`src/rtl/led_pattern_gen.sv`:
```
// LED pattern engine: prescaled step tick drives binary count, bounce scan,
// PWM breathing or ring rotation on the LED bank, selected by a synchronised MODE.
module led_pattern_gen #(
    parameter int unsigned NUM_LEDS  = 4,
    parameter int unsigned DIV_WIDTH = 22,
    parameter int unsigned PWM_WIDTH = 8
) (
    input  logic                CLK_IN,
    input  logic                RST_N,
    input  logic [1:0]          MODE,
    output logic [NUM_LEDS-1:0] LED,
    output logic                TICK,
    output logic [1:0]          MODE_ACT
);

    typedef enum logic [1:0] {
        ModeBinary  = 2'd0,
        ModeScan    = 2'd1,
        ModeBreathe = 2'd2,
        ModeRotate  = 2'd3
    } mode_e;

    typedef enum logic {
        DirUp   = 1'b0,
        DirDown = 1'b1
    } dir_e;

    localparam int unsigned POS_WIDTH = (NUM_LEDS > 1) ? $clog2(NUM_LEDS) : 1;
    localparam logic [POS_WIDTH-1:0] POS_MAX = POS_WIDTH'(NUM_LEDS - 1);
    localparam logic [PWM_WIDTH-1:0] DUTY_MAX = '1;

    logic [DIV_WIDTH-1:0] prescaler_q, prescaler_d;
    logic [1:0]           mode_meta_q;
    mode_e                mode_req_q;
    mode_e                mode_act_q, mode_act_d;
    logic [NUM_LEDS-1:0]  step_q, step_d;
    logic [POS_WIDTH-1:0] pos_q, pos_d;
    dir_e                 dir_q, dir_d;
    logic [PWM_WIDTH-1:0] duty_q, duty_d;
    dir_e                 duty_dir_q, duty_dir_d;
    logic [NUM_LEDS-1:0]  ring_q, ring_d;
    logic [PWM_WIDTH-1:0] pwm_cnt_q, pwm_cnt_d;
    logic [NUM_LEDS-1:0]  led_q, led_d;
    logic                 tick_q, tick_d;

    logic tick_int;
    logic mode_change;

    assign tick_int    = &prescaler_q;
    assign mode_change = (mode_req_q != mode_act_q);

    // Pattern of the active mode from current state; registered into LED every clock.
    always_comb begin
        led_d = '0;
        unique case (mode_act_q)
            ModeBinary:  led_d = step_q;
            ModeScan:    led_d = NUM_LEDS'(1) << pos_q;
            ModeBreathe: led_d = {NUM_LEDS{pwm_cnt_q < duty_q}};
            ModeRotate:  led_d = ring_q;
        endcase
    end

    always_comb begin
        prescaler_d = prescaler_q + DIV_WIDTH'(1);
        pwm_cnt_d   = pwm_cnt_q + PWM_WIDTH'(1);
        tick_d      = tick_int;
        mode_act_d  = mode_act_q;
        step_d      = step_q;
        pos_d       = pos_q;
        dir_d       = dir_q;
        duty_d      = duty_q;
        duty_dir_d  = duty_dir_q;
        ring_d      = ring_q;

        if (mode_change) begin
            // Entering a mode restarts it cleanly; a coincident tick is swallowed.
            mode_act_d  = mode_req_q;
            prescaler_d = '0;
            step_d      = '0;
            pos_d       = '0;
            dir_d       = DirUp;
            duty_d      = '0;
            duty_dir_d  = DirUp;
            ring_d      = NUM_LEDS'(1);
        end else if (tick_int) begin
            unique case (mode_act_q)
                ModeBinary: begin
                    step_d = step_q + NUM_LEDS'(1);
                end
                ModeScan: begin
                    if (NUM_LEDS > 1) begin
                        if (dir_q == DirUp) begin
                            if (pos_q == POS_MAX) begin
                                dir_d = DirDown;
                                pos_d = pos_q - POS_WIDTH'(1);
                            end else begin
                                pos_d = pos_q + POS_WIDTH'(1);
                            end
                        end else begin
                            if (pos_q == '0) begin
                                dir_d = DirUp;
                                pos_d = pos_q + POS_WIDTH'(1);
                            end else begin
                                pos_d = pos_q - POS_WIDTH'(1);
                            end
                        end
                    end
                end
                ModeBreathe: begin
                    // Triangle turnaround: endpoints are visited once, never held.
                    if (duty_dir_q == DirUp) begin
                        if (duty_q == DUTY_MAX) begin
                            duty_dir_d = DirDown;
                            duty_d     = duty_q - PWM_WIDTH'(1);
                        end else begin
                            duty_d = duty_q + PWM_WIDTH'(1);
                        end
                    end else begin
                        if (duty_q == '0) begin
                            duty_dir_d = DirUp;
                            duty_d     = duty_q + PWM_WIDTH'(1);
                        end else begin
                            duty_d = duty_q - PWM_WIDTH'(1);
                        end
                    end
                end
                ModeRotate: begin
                    ring_d = (ring_q << 1) | (ring_q >> (NUM_LEDS - 1));
                end
            endcase
        end
    end

    always_ff @(posedge CLK_IN or negedge RST_N) begin
        if (!RST_N) begin
            prescaler_q <= '0;
            mode_meta_q <= 2'b00;
            mode_req_q  <= ModeBinary;
            mode_act_q  <= ModeBinary;
            step_q      <= '0;
            pos_q       <= '0;
            dir_q       <= DirUp;
            duty_q      <= '0;
            duty_dir_q  <= DirUp;
            ring_q      <= NUM_LEDS'(1);
            pwm_cnt_q   <= '0;
            led_q       <= '0;
            tick_q      <= 1'b0;
        end else begin
            prescaler_q <= prescaler_d;
            mode_meta_q <= MODE;
            mode_req_q  <= mode_e'(mode_meta_q);
            mode_act_q  <= mode_act_d;
            step_q      <= step_d;
            pos_q       <= pos_d;
            dir_q       <= dir_d;
            duty_q      <= duty_d;
            duty_dir_q  <= duty_dir_d;
            ring_q      <= ring_d;
            pwm_cnt_q   <= pwm_cnt_d;
            led_q       <= led_d;
            tick_q      <= tick_d;
        end
    end

    assign LED      = led_q;
    assign TICK     = tick_q;
    assign MODE_ACT = mode_act_q;

endmodule

```
`config.mk`:
```
export PLATFORM = ihp-sg13g2
export DESIGN_NAME = led_pattern_gen
export DESIGN_NICKNAME = d
export VERILOG_FILES = /design/src/rtl/led_pattern_gen.sv
export SDC_FILE = /design/constraint.sdc
export NUM_CORES = 1
export LEC_CHECK = 0
export BUFFER_PORTS_ARGS = -buffer_cell sg13g2_buf_2
export CORE_AREA = 22 22 118 121
export DETAILED_ROUTE_END_ITERATION = 10
export DIE_AREA = 0 0 140 143
export PLACE_DENSITY_LB_ADDON = 0.2
export REMOVE_ABC_BUFFERS = 1
export SLEW_MARGIN = 20
export SYNTH_ARGS = -nofsm -noshare
export SYNTH_HDL_FRONTEND = slang
export SYNTH_SLANG_ARGS = --single-unit
export TNS_END_PERCENT = 1
```
`constraint.sdc`:
```
create_clock -name CLK_IN -period 3.16 [get_ports CLK_IN]
set_input_delay 0.158 -clock CLK_IN [delete_from_list [all_inputs] [get_ports CLK_IN]]
set_output_delay 0.158 -clock CLK_IN [all_outputs]
set_load 0.05 [all_outputs]
```
==> flow_metrics.tcl, run 1 <==
set metrics [dict create \
    outcome "finished with violations" \
    violations "max-fanout violations" \
    grtUsageTotal_pct 6.194 \
    io_pins 11 \
    setup_tns_ns 0 \
    min_period_over_period_pct 57.58 \
    dr.first_iter.drc_count 205 \
    peakVddDrop_v 0.002290 \
    relSlewSlack_pct 83.43 \
    ys.warnings.count 1 \
    layout-drive-gt1-share_pct 8.355 \
    initial_core_util_pct 61.54 \
    rsz0062_at_grt "no" \
    htreeDepth 4 \
    r2r_setup_slack_ns 1.34 \
    cp_max_fo 7 \
    cp_data_required_time_ns 3.36 \
    antenna_cells 0 \
    rows 26 \
    routed-via-count 2435 \
    cap_violations 0 \
    finClkSkew_ns 0.002400 \
    finalPower_mw 1.686 \
    worst_pin_slew_ns 0.4155 \
    synth_top_cells_by_count "61 x dfrbpq_1, 47 x nor2_1, 24 x nand2_1, 20 x nand3_1, 20 x xor2_1" \
    final-seq-area_mm2 0.002988 \
    use_metal2_pct 16.82 \
    post_drt_wl_per_cell_um 21.72 \
    grt-ovfl-total 0 \
    synth_seq_area_share_pct 51.73 \
    die_w_um 140 \
    gp_congestion 0.4965 \
    drcViolationCount 0 \
    syn_inst 345 \
    ys_top_cells_by_area "dfrbpq_1 52%, nor2_1 5.9%, xor2_1 5.0%, xnor2_1 4.0%, nand3_1 3.1%" \
    avgSynthCellArea_um2 16.75 \
    taps 0 \
    cts_setup_buffers 0 \
    first_global_vias 2337 \
    antenna_found_initial 0 \
    route.metal4.wl_um 220 \
    cp-end-kind "flip-flop" \
    finalHoldViolCount 0 \
    routed-wl-metal3_um 3359 \
    dr.pass1.iters 4 \
    drv_fanout 1 \
    synth_top_area_share_pct 51.73 \
    power.leakage_nw 225.5 \
    reg2regPathDepth 7 \
    clk_latency_ns 0.33 \
    yosysTopAreaCell "dfrbpq_1" \
    place_area_mm2 0.005895 \
    path_clk_slew_ns 0.03 \
    fin_hold_ws_ns 0.05693 \
    hp-class "primary input to asynchronous set/reset pin" \
    multi_input_area_mm2 0.002529 \
    wirelength_um 8319 \
    clkSinkCount 61 \
    report.final.slew_viol_count 0 \
    grt_max_degree 17 \
    die_area_mm2 0.02002 \
    r2r_end "duty_q[4]$_DFFE_PN0P_" \
    crit_arrival_ns 2.02 \
    dp.final_hpwl_um 5953 \
    synth_cell_type_count 31 \
    busiest_layer "Metal2" \
    fillers 438 \
    ys_ff_latch 61 \
    period_needed_ns 1.819 \
    critPathLaunchType "flip-flop" \
    root_buffer "buf_4" \
    antenna_left 0 \
    wirelength_metal2_um 4740 \
    netlist_area_mm2 0.005777 \
    final_area_mm2 0.006336 \
    r2r-start "prescaler_q[0]$_DFF_PN0_" \
    die_y_um 143 \
    grt_use_metal3_pct 9.038 \
    setup_viol_count_final 0 \
    use_metal4_pct 0 \
    clockBufferDepth 2 \
    coreArea_mm2 0.009388 \
    ys.flop_type "dfrbpq_1" \
    grt_pass1_wl_um 13780 \
    cts_inserted_buffers 17 \
    critical_path_class "flip-flop to flip-flop" \
    via_per_inst 6.358 \
    nNetsFinal 386 \
    area_growth_pct 9.673 \
    cts_tree "built" \
    fin_util_pct 67.49 \
    synth.most_common_cell "dfrbpq_1" \
    io_buffers 10 \
    powerDensity_mw_per_mm2 266.1 \
    clock.fmax_mhz 549.6 \
]
power breakdown:
part | switching, mW | internal, mW | total [mW]
Clock | 0.214 | 0.383 | 0.598
Sequential | 0.00295 | 1.04 | 1.05
Combinational | 0.0298 | 0.0114 | 0.0412
Total | 0.247 | 1.44 | 1.69
cell families (layout without fill, tap and decap cells):
kind of cell / Yosys count / count (layout) / synth area share [%]
AO/OA/AOI/OAI: 45 / 45 / 8.227
flip-flops: 61 / 61 / 51.73
AND/OR/NAND/NOR: 160 / 160 / 24.94
XOR/XNOR: 36 / 36 / 9.045
buffers and inverters: 38 / 76 / 4.491
multiplexers: 5 / 5 / 1.570
layout make-up:
cell class	instances	share of cell area [%]
multi-input cells	246	39.92
clock inverters	3	0.2577
repair buffers	38	4.926
clock buffers	17	6.186
flip-flops and latches	61	47.17
inverters	18	1.546
cell usage in the layout (no fill, tap or decap), drive strengths merged, types with 3 or more instances in the layout:
cell type / count
nand4: 12
xor2: 20
dfrbpq: 61
nand3b: 3
a21o: 4
mux2: 5
and2: 3
xnor2: 16
a21oi: 13
nor4: 7
o21ai: 19
nand2: 24
nor2b: 15
nand3: 20
or3: 4
a221oi: 7
nor2: 47
nand2b: 9
inv: 21
buf: 53
and4: 3
nor3: 8
per-stage QoR:
step / setup WS [ns] / instances
after floorplan: 1.495 / 325
after global placement: 1.450 / 361
after detailed placement: 1.354 / 361
after CTS: 1.345 / 383
after global routing: 1.125 / 383
final: 1.341 / 383
critical path, cell delays in order, from the launching register on:
cell	delay, ns
dfrbpq_1	0.22
nand4_1	0.37
nor3_2	0.28
nand4_1	0.29
buf_1	0.18
buf_1	0.14
a21oi_1	0.12
a221oi_1	0.09
sequential cells by signal (all words and copies together), names as in the netlist:
register     cells
prescaler_q     22
duty_q           8
pwm_cnt_q        8
LED              4
ring_q           4
step_q           4
MODE_ACT         2
mode_meta_q      2
mode_req_q       2
pos_q            2
TICK             1
dir_q            1
duty_dir_q       1
routing by layer:
metal	share of wire, %	vias to the layer above
Metal4	2.6	0
Metal1	-	1290
Metal3	40	57
Metal2	57	1088
Metal5	0	-
worst max path at each step:
stage                              from                     to  slack, ns  cells after the start
4_1_cts        prescaler_q[0]$_DFF_PN0_  duty_q[4]$_DFFE_PN0P_       1.35                      7
3_5_place_dp   prescaler_q[0]$_DFF_PN0_  duty_q[4]$_DFFE_PN0P_       1.35                      7
3_3_place_gp   prescaler_q[0]$_DFF_PN0_  duty_q[4]$_DFFE_PN0P_       1.45                      7
5_1_grt        prescaler_q[0]$_DFF_PN0_  duty_q[2]$_DFFE_PN0P_       1.12                      7
6_report       prescaler_q[0]$_DFF_PN0_  duty_q[4]$_DFFE_PN0P_       1.34                      7
2_1_floorplan  prescaler_q[0]$_DFF_PN0_  duty_q[5]$_DFFE_PN0P_       1.50                      5
timing repair:
action                    CTS  global route
hold buffers                2             0
hold endpoints to repair    2             0
gates resized for setup     0             0
Note: power is estimated with default switching activity, not from simulation.
==> inputs of run 2 (changes only) <==
- CORE_AREA: 22 22 118 121 -> 22 22 121 124
- DIE_AREA: 0 0 140 143 -> 0 0 143 146
- clock period: 3.16 -> 1.8 ns (I/O delays scaled with it)
==> run 2 against run 1 <==
Against the previous run: the run still ends with max-fanout violations unresolved; utilization shrank 1.6 points; clock-buffer cell count unchanged; die area up 4.3%.
==> flow_metrics.tcl, run 2 (synthesis gave the netlist of run 1 again) <==
set metrics [dict create \
    outcome "finished with violations" \
    violations "max-fanout violations" \
    startpoint "prescaler_q[0]$_DFF_PN0_" \
    htreeDepth 4 \
    combPwrFrac_pct 2.5 \
    clock.fmax_mhz 648.0 \
    clockBufferDepth 2 \
    grt-ovfl-total 0 \
    layout-drive-gt1-share_pct 8.718 \
    rsz0062_at_grt "no" \
    dp.final_hpwl_um 6152 \
    path_clk_slew_ns 0.03 \
    routed-wl-metal3_um 3422 \
    grt_use_metal3_pct 8.659 \
    grtUsageTotal_pct 5.981 \
    setup_tns_ns 0 \
    cp_data_required_time_ns 2.00 \
    dr.first_iter.drc_count 167 \
    critical_path_class "flip-flop to flip-flop" \
    cts_tree "built" \
    cts-resized-gates 0 \
    worst_pin_slew_ns 0.3887 \
    holdBufCountCts 3 \
    coreArea_mm2 0.009718 \
    use_metal4_pct 0 \
    dr.pass1.iters 4 \
    report.final.slew_viol_count 0 \
    p_sw_mw 0.4394 \
    clk_latency_ns 0.33 \
    cap_violations 0 \
    grt_max_degree 17 \
    regMostFlops "prescaler_q" \
    drcViolationCount 0 \
    via_per_inst 6.238 \
    wirelength_metal2_um 4781 \
    final-seq-area_mm2 0.002988 \
    powerDensity_mw_per_mm2 463.7 \
    gp_congestion 0.4708 \
    antenna_left 0 \
    intPower_mw 2.528 \
    routed-via-count 2433 \
    root_buffer "buf_4" \
    first_global_vias 2398 \
    r2r_end "prescaler_q[12]$_DFF_PN0_" \
    relSlewSlack_pct 84.50 \
    largest_register_ffs 22 \
    setup_viol_count_final 0 \
    finClkSkew_ns 0.005699 \
    route.metal4.wl_um 157 \
    power.clock.fraction_pct 35.5 \
    area_growth_pct 10.77 \
    hp-class "flip-flop to flip-flop" \
    peakVddDrop_v 0.007916 \
    crit_end "prescaler_q[12]$_DFF_PN0_" \
    p_seq_share_pct 62.0 \
    io_pins 11 \
    finalHoldViolCount 0 \
    final_common_cell "dfrbpq_1" \
    rows 26 \
    critPathLaunchType "flip-flop" \
    initial_core_util_pct 59.45 \
    io_buffers 10 \
    period_needed_ns 1.543 \
    nNetsFinal 393 \
    die_area_mm2 0.02088 \
    wirelength_um 8367 \
    switching_share_pct 14.81 \
    drv_fanout 1 \
    antenna_cells 0 \
    die_w_um 143 \
    fin_hold_ws_ns 0.1947 \
    final_cell_mix "61 x dfrbpq_1, 47 x nor2_1, 30 x buf_1" \
    cp_max_fo 5 \
    busiest_layer "Metal2" \
    post_drt_wl_per_cell_um 21.45 \
    grt_pass1_wl_um 13980 \
    r2r-start "prescaler_q[0]$_DFF_PN0_" \
    taps 0 \
    die_y_um 146 \
    reg2regPathDepth 6 \
    clkSinkCount 61 \
    top_regs "prescaler_q (22), duty_q (8), pwm_cnt_q (8)" \
    min_period_over_period_pct 85.73 \
    cp-end-kind "flip-flop" \
    cts_setup_buffers 0 \
    crit_arrival_ns 1.74 \
    cts_inserted_buffers 17 \
    r2r_setup_slack_ns 0.26 \
    fillers 460 \
    antenna_found_initial 0 \
    use_metal2_pct 16.07 \
    multi_input_area_mm2 0.002529 \
    power.leakage_nw 243.0 \
]
[run 2: changes by cell type in the layout (fill, tap and decap cells not counted), sizes merged]
cell,change
buf,+6
dlygate4sd3,+1
[run 2: area by class of cell]
cell class / instances / share of cell area, %
clock buffers: 17 / 6.124
clock inverters: 3 / 0.2552
inverters: 18 / 1.531
multi-input cells: 246 / 39.52
flip-flops and latches: 61 / 46.70
repair buffers: 45 / 5.869
[run 2: through the flow]
step	power [mW]	instance area [um^2]	worst slack, ns	std cells	util (%)
2_1_floorplan	1.885	5616	0.1354	325	-
3_3_place_gp	1.926	5942	0.3304	367	61.15
3_5_place_dp	1.928	5942	0.2693	367	61.15
4_1_cts	2.987	6399	0.2588	390	65.85
5_1_grt	3.043	6399	0.09237	390	65.85
6_report	2.967	6399	0.2569	390	65.85
[run 2: power by group through the flow]
stage / combinational [mW] / clock (mW) / sequential [mW]
CTS: 0.0760 / 1.07 / 1.84
global route: 0.0821 / 1.12 / 1.84
global placement: 0.0699 / 0 / 1.86
detailed placement: 0.0714 / 0 / 1.86
finish: 0.0743 / 1.05 / 1.84
floorplan: 0.0220 / 0 / 1.86
[run 2: worst min-delay path by stage]
stage,startpoint,to,slack (ns),cells after the start
floorplan,MODE[0],mode_meta_q[0]$_DFF_PN0_,0.12,0
global placement,MODE[1],mode_meta_q[1]$_DFF_PN0_,0.18,1
detailed placement,MODE[0],mode_meta_q[0]$_DFF_PN0_,0.18,1
CTS,mode_meta_q[1]$_DFF_PN0_,mode_req_q[1]$_DFF_PN0_,0.20,0
global route,MODE[1],mode_meta_q[1]$_DFF_PN0_,0.20,2
finish,mode_meta_q[1]$_DFF_PN0_,mode_req_q[1]$_DFF_PN0_,0.19,0
[run 2: routing by layer]
| layer | vias up | part of all wire [%] |
|---|---|---|
| Metal5 | - | 0.072 |
| Metal4 | 2 | 1.9 |
| Metal3 | 44 | 41 |
| Metal2 | 1077 | 57 |
| Metal1 | 1310 | - |
[run 2: worst max-delay path, stage by stage, from the launching register on]
cell and delay, ns:
dfrbpq_1 0.22, nand4_1 0.25, buf_1 0.18, nor3_1 0.35
nand4_1 0.21, xor2_1 0.13, nor2_1 0.07
==> inputs of run 3 (changes only) <==
- CORE_AREA: 22 22 121 124 -> 22 22 122 125
- DIE_AREA: 0 0 143 146 -> 0 0 144 147
==> run 3 against run 2 <==
Against the previous run: the run still ends with max-fanout violations unresolved; flip-flop and latch count is the same; critical path depth unchanged; clock skew shrank 0.0014 ns; critical endpoint is now duty_dir_q$_DFFE_PN0P_.
==> flow_metrics.tcl, run 3 (synthesis gave the netlist of run 1 again) <==
set metrics [dict create \
    outcome "finished with violations" \
    violations "max-fanout violations" \
    cp_data_required_time_ns 2.00 \
    powerDensity_mw_per_mm2 462.6 \
    post_drt_wl_per_cell_um 21.44 \
    coreArea_mm2 0.01019 \
    grt_max_degree 17 \
    area_growth_pct 10.96 \
    cts_inserted_buffers 17 \
    regMostFlops "prescaler_q" \
    clkSinkCount 61 \
    grt_pass1_wl_um 14400 \
    io_pins 11 \
    critPathLaunchType "flip-flop" \
    htreeDepth 4 \
    die_w_um 144 \
    top_regs "prescaler_q (22), duty_q (8), pwm_cnt_q (8)" \
    worst_pin_slew_ns 0.3321 \
    route.metal4.wl_um 166 \
    setup_viol_count_final 0 \
    final_cell_mix "61 x dfrbpq_1, 47 x nor2_1, 34 x buf_1" \
    dr.first_iter.drc_count 137 \
    routed-wl-metal3_um 3386 \
    drcViolationCount 0 \
    antenna_left 0 \
    antenna_cells 0 \
    drv_fanout 1 \
    via_per_inst 6.115 \
    setup_tns_ns 0 \
    final_common_cell "dfrbpq_1" \
    holdBufCountCts 3 \
    clockBufferDepth 2 \
    final_area_mm2 0.006410 \
    finClkSkew_ns 0.004344 \
    clock.fmax_mhz 671.4 \
    fin_util_pct 62.91 \
    period_needed_ns 1.489 \
    startpoint "prescaler_q[15]$_DFF_PN0_" \
    grtUsageTotal_pct 5.975 \
    peakVddDrop_v 0.002848 \
    wirelength_metal2_um 4851 \
    cp_max_fo 8 \
    layout-drive-gt1-share_pct 8.163 \
    finalPower_mw 2.965 \
    power.leakage_nw 272.3 \
    initial_core_util_pct 56.70 \
    dpl_worst_slack_ns 0.3133 \
    crit_arrival_ns 1.69 \
    nNetsFinal 395 \
    min_period_over_period_pct 82.74 \
    r2r_setup_slack_ns 0.31 \
    gp_congestion 0.4893 \
    relSlewSlack_pct 86.75 \
    cts_tree "built" \
    cts-resized-gates 0 \
    io_buffers 10 \
    hp-class "flip-flop to flip-flop" \
    grt-ovfl-total 0 \
    first_global_vias 2462 \
    routed-via-count 2397 \
    cap_violations 0 \
    fillers 502 \
    taps 0 \
    report.final.slew_viol_count 0 \
    setup_slack_ns 0.3106 \
    place_area_mm2 0.005953 \
    rsz0062_at_grt "no" \
    wirelength_um 8404 \
    path_clk_slew_ns 0.03 \
    antenna_found_initial 0 \
    r2r-start "prescaler_q[15]$_DFF_PN0_" \
    dp.final_hpwl_um 6288 \
    clk_latency_ns 0.33 \
    dr.pass1.iters 4 \
    hold_start "mode_meta_q[0]$_DFF_PN0_" \
    root_buffer "buf_4" \
    largest_register_ffs 22 \
    cp-end-kind "flip-flop" \
    rows 27 \
    finalHoldViolCount 0 \
    die_area_mm2 0.02117 \
    cts_setup_buffers 0 \
    die_y_um 147 \
    critical_path_class "flip-flop to flip-flop" \
]
run 3: layout make-up:
| cell class | instances | area, um^2 | area share [%] |
|---|---|---|---|
| Sequential cell | 61 | 2988 | 46.62 |
| Multi-Input combinational cell | 246 | 2529 | 39.46 |
| Clock buffer | 17 | 391.9 | 6.114 |
| Timing Repair Buffer | 47 | 386.5 | 6.029 |
| Inverter | 18 | 97.98 | 1.528 |
| Clock inverter | 3 | 16.33 | 0.2547 |
run 3: final timing paths:
path,end,cells after the start
max,duty_dir_q$_DFFE_PN0P_,6
min,mode_req_q[0]$_DFF_PN0_,0
max reg2reg,duty_dir_q$_DFFE_PN0P_,6
min reg2reg,mode_req_q[0]$_DFF_PN0_,0
max in group asynchronous,duty_dir_q$_DFFE_PN0P_,4
min in group asynchronous,step_q[3]$_DFFE_PN0P_,2
run 3: critical path, cell delays in order (launching register included):
cell      delay, ns
dfrbpq_1       0.22
nand3_1        0.13
nor4_2         0.31
nand4_1        0.27
buf_1          0.19
or3_1          0.17
a21oi_1        0.07
run 3: power breakdown:
| part | internal [mW] | switching [mW] |
|---|---|---|
| Combinational | 0.0230 | 0.0523 |
| Sequential | 1.83 | 0.00599 |
| Clock | 0.673 | 0.378 |
| Total | 2.53 | 0.436 |
run 3: metrics by stage:
stage	instances	hold slack (ns)
finish	392	0.1924
global route	392	0.1895
CTS	392	0.1992
detailed placement	369	0.1824
global placement	369	0.1816
floorplan	325	0.1222
run 3: layer usage:
layer | GRT usage, % | up-vias | share of wire, %
Metal3 | 8.689 | 30 | 40
Metal2 | 16.26 | 1050 | 58
Metal5 | 0 | - | 0
Metal1 | - | 1317 | -
Metal4 | 0 | 0 | 2.0
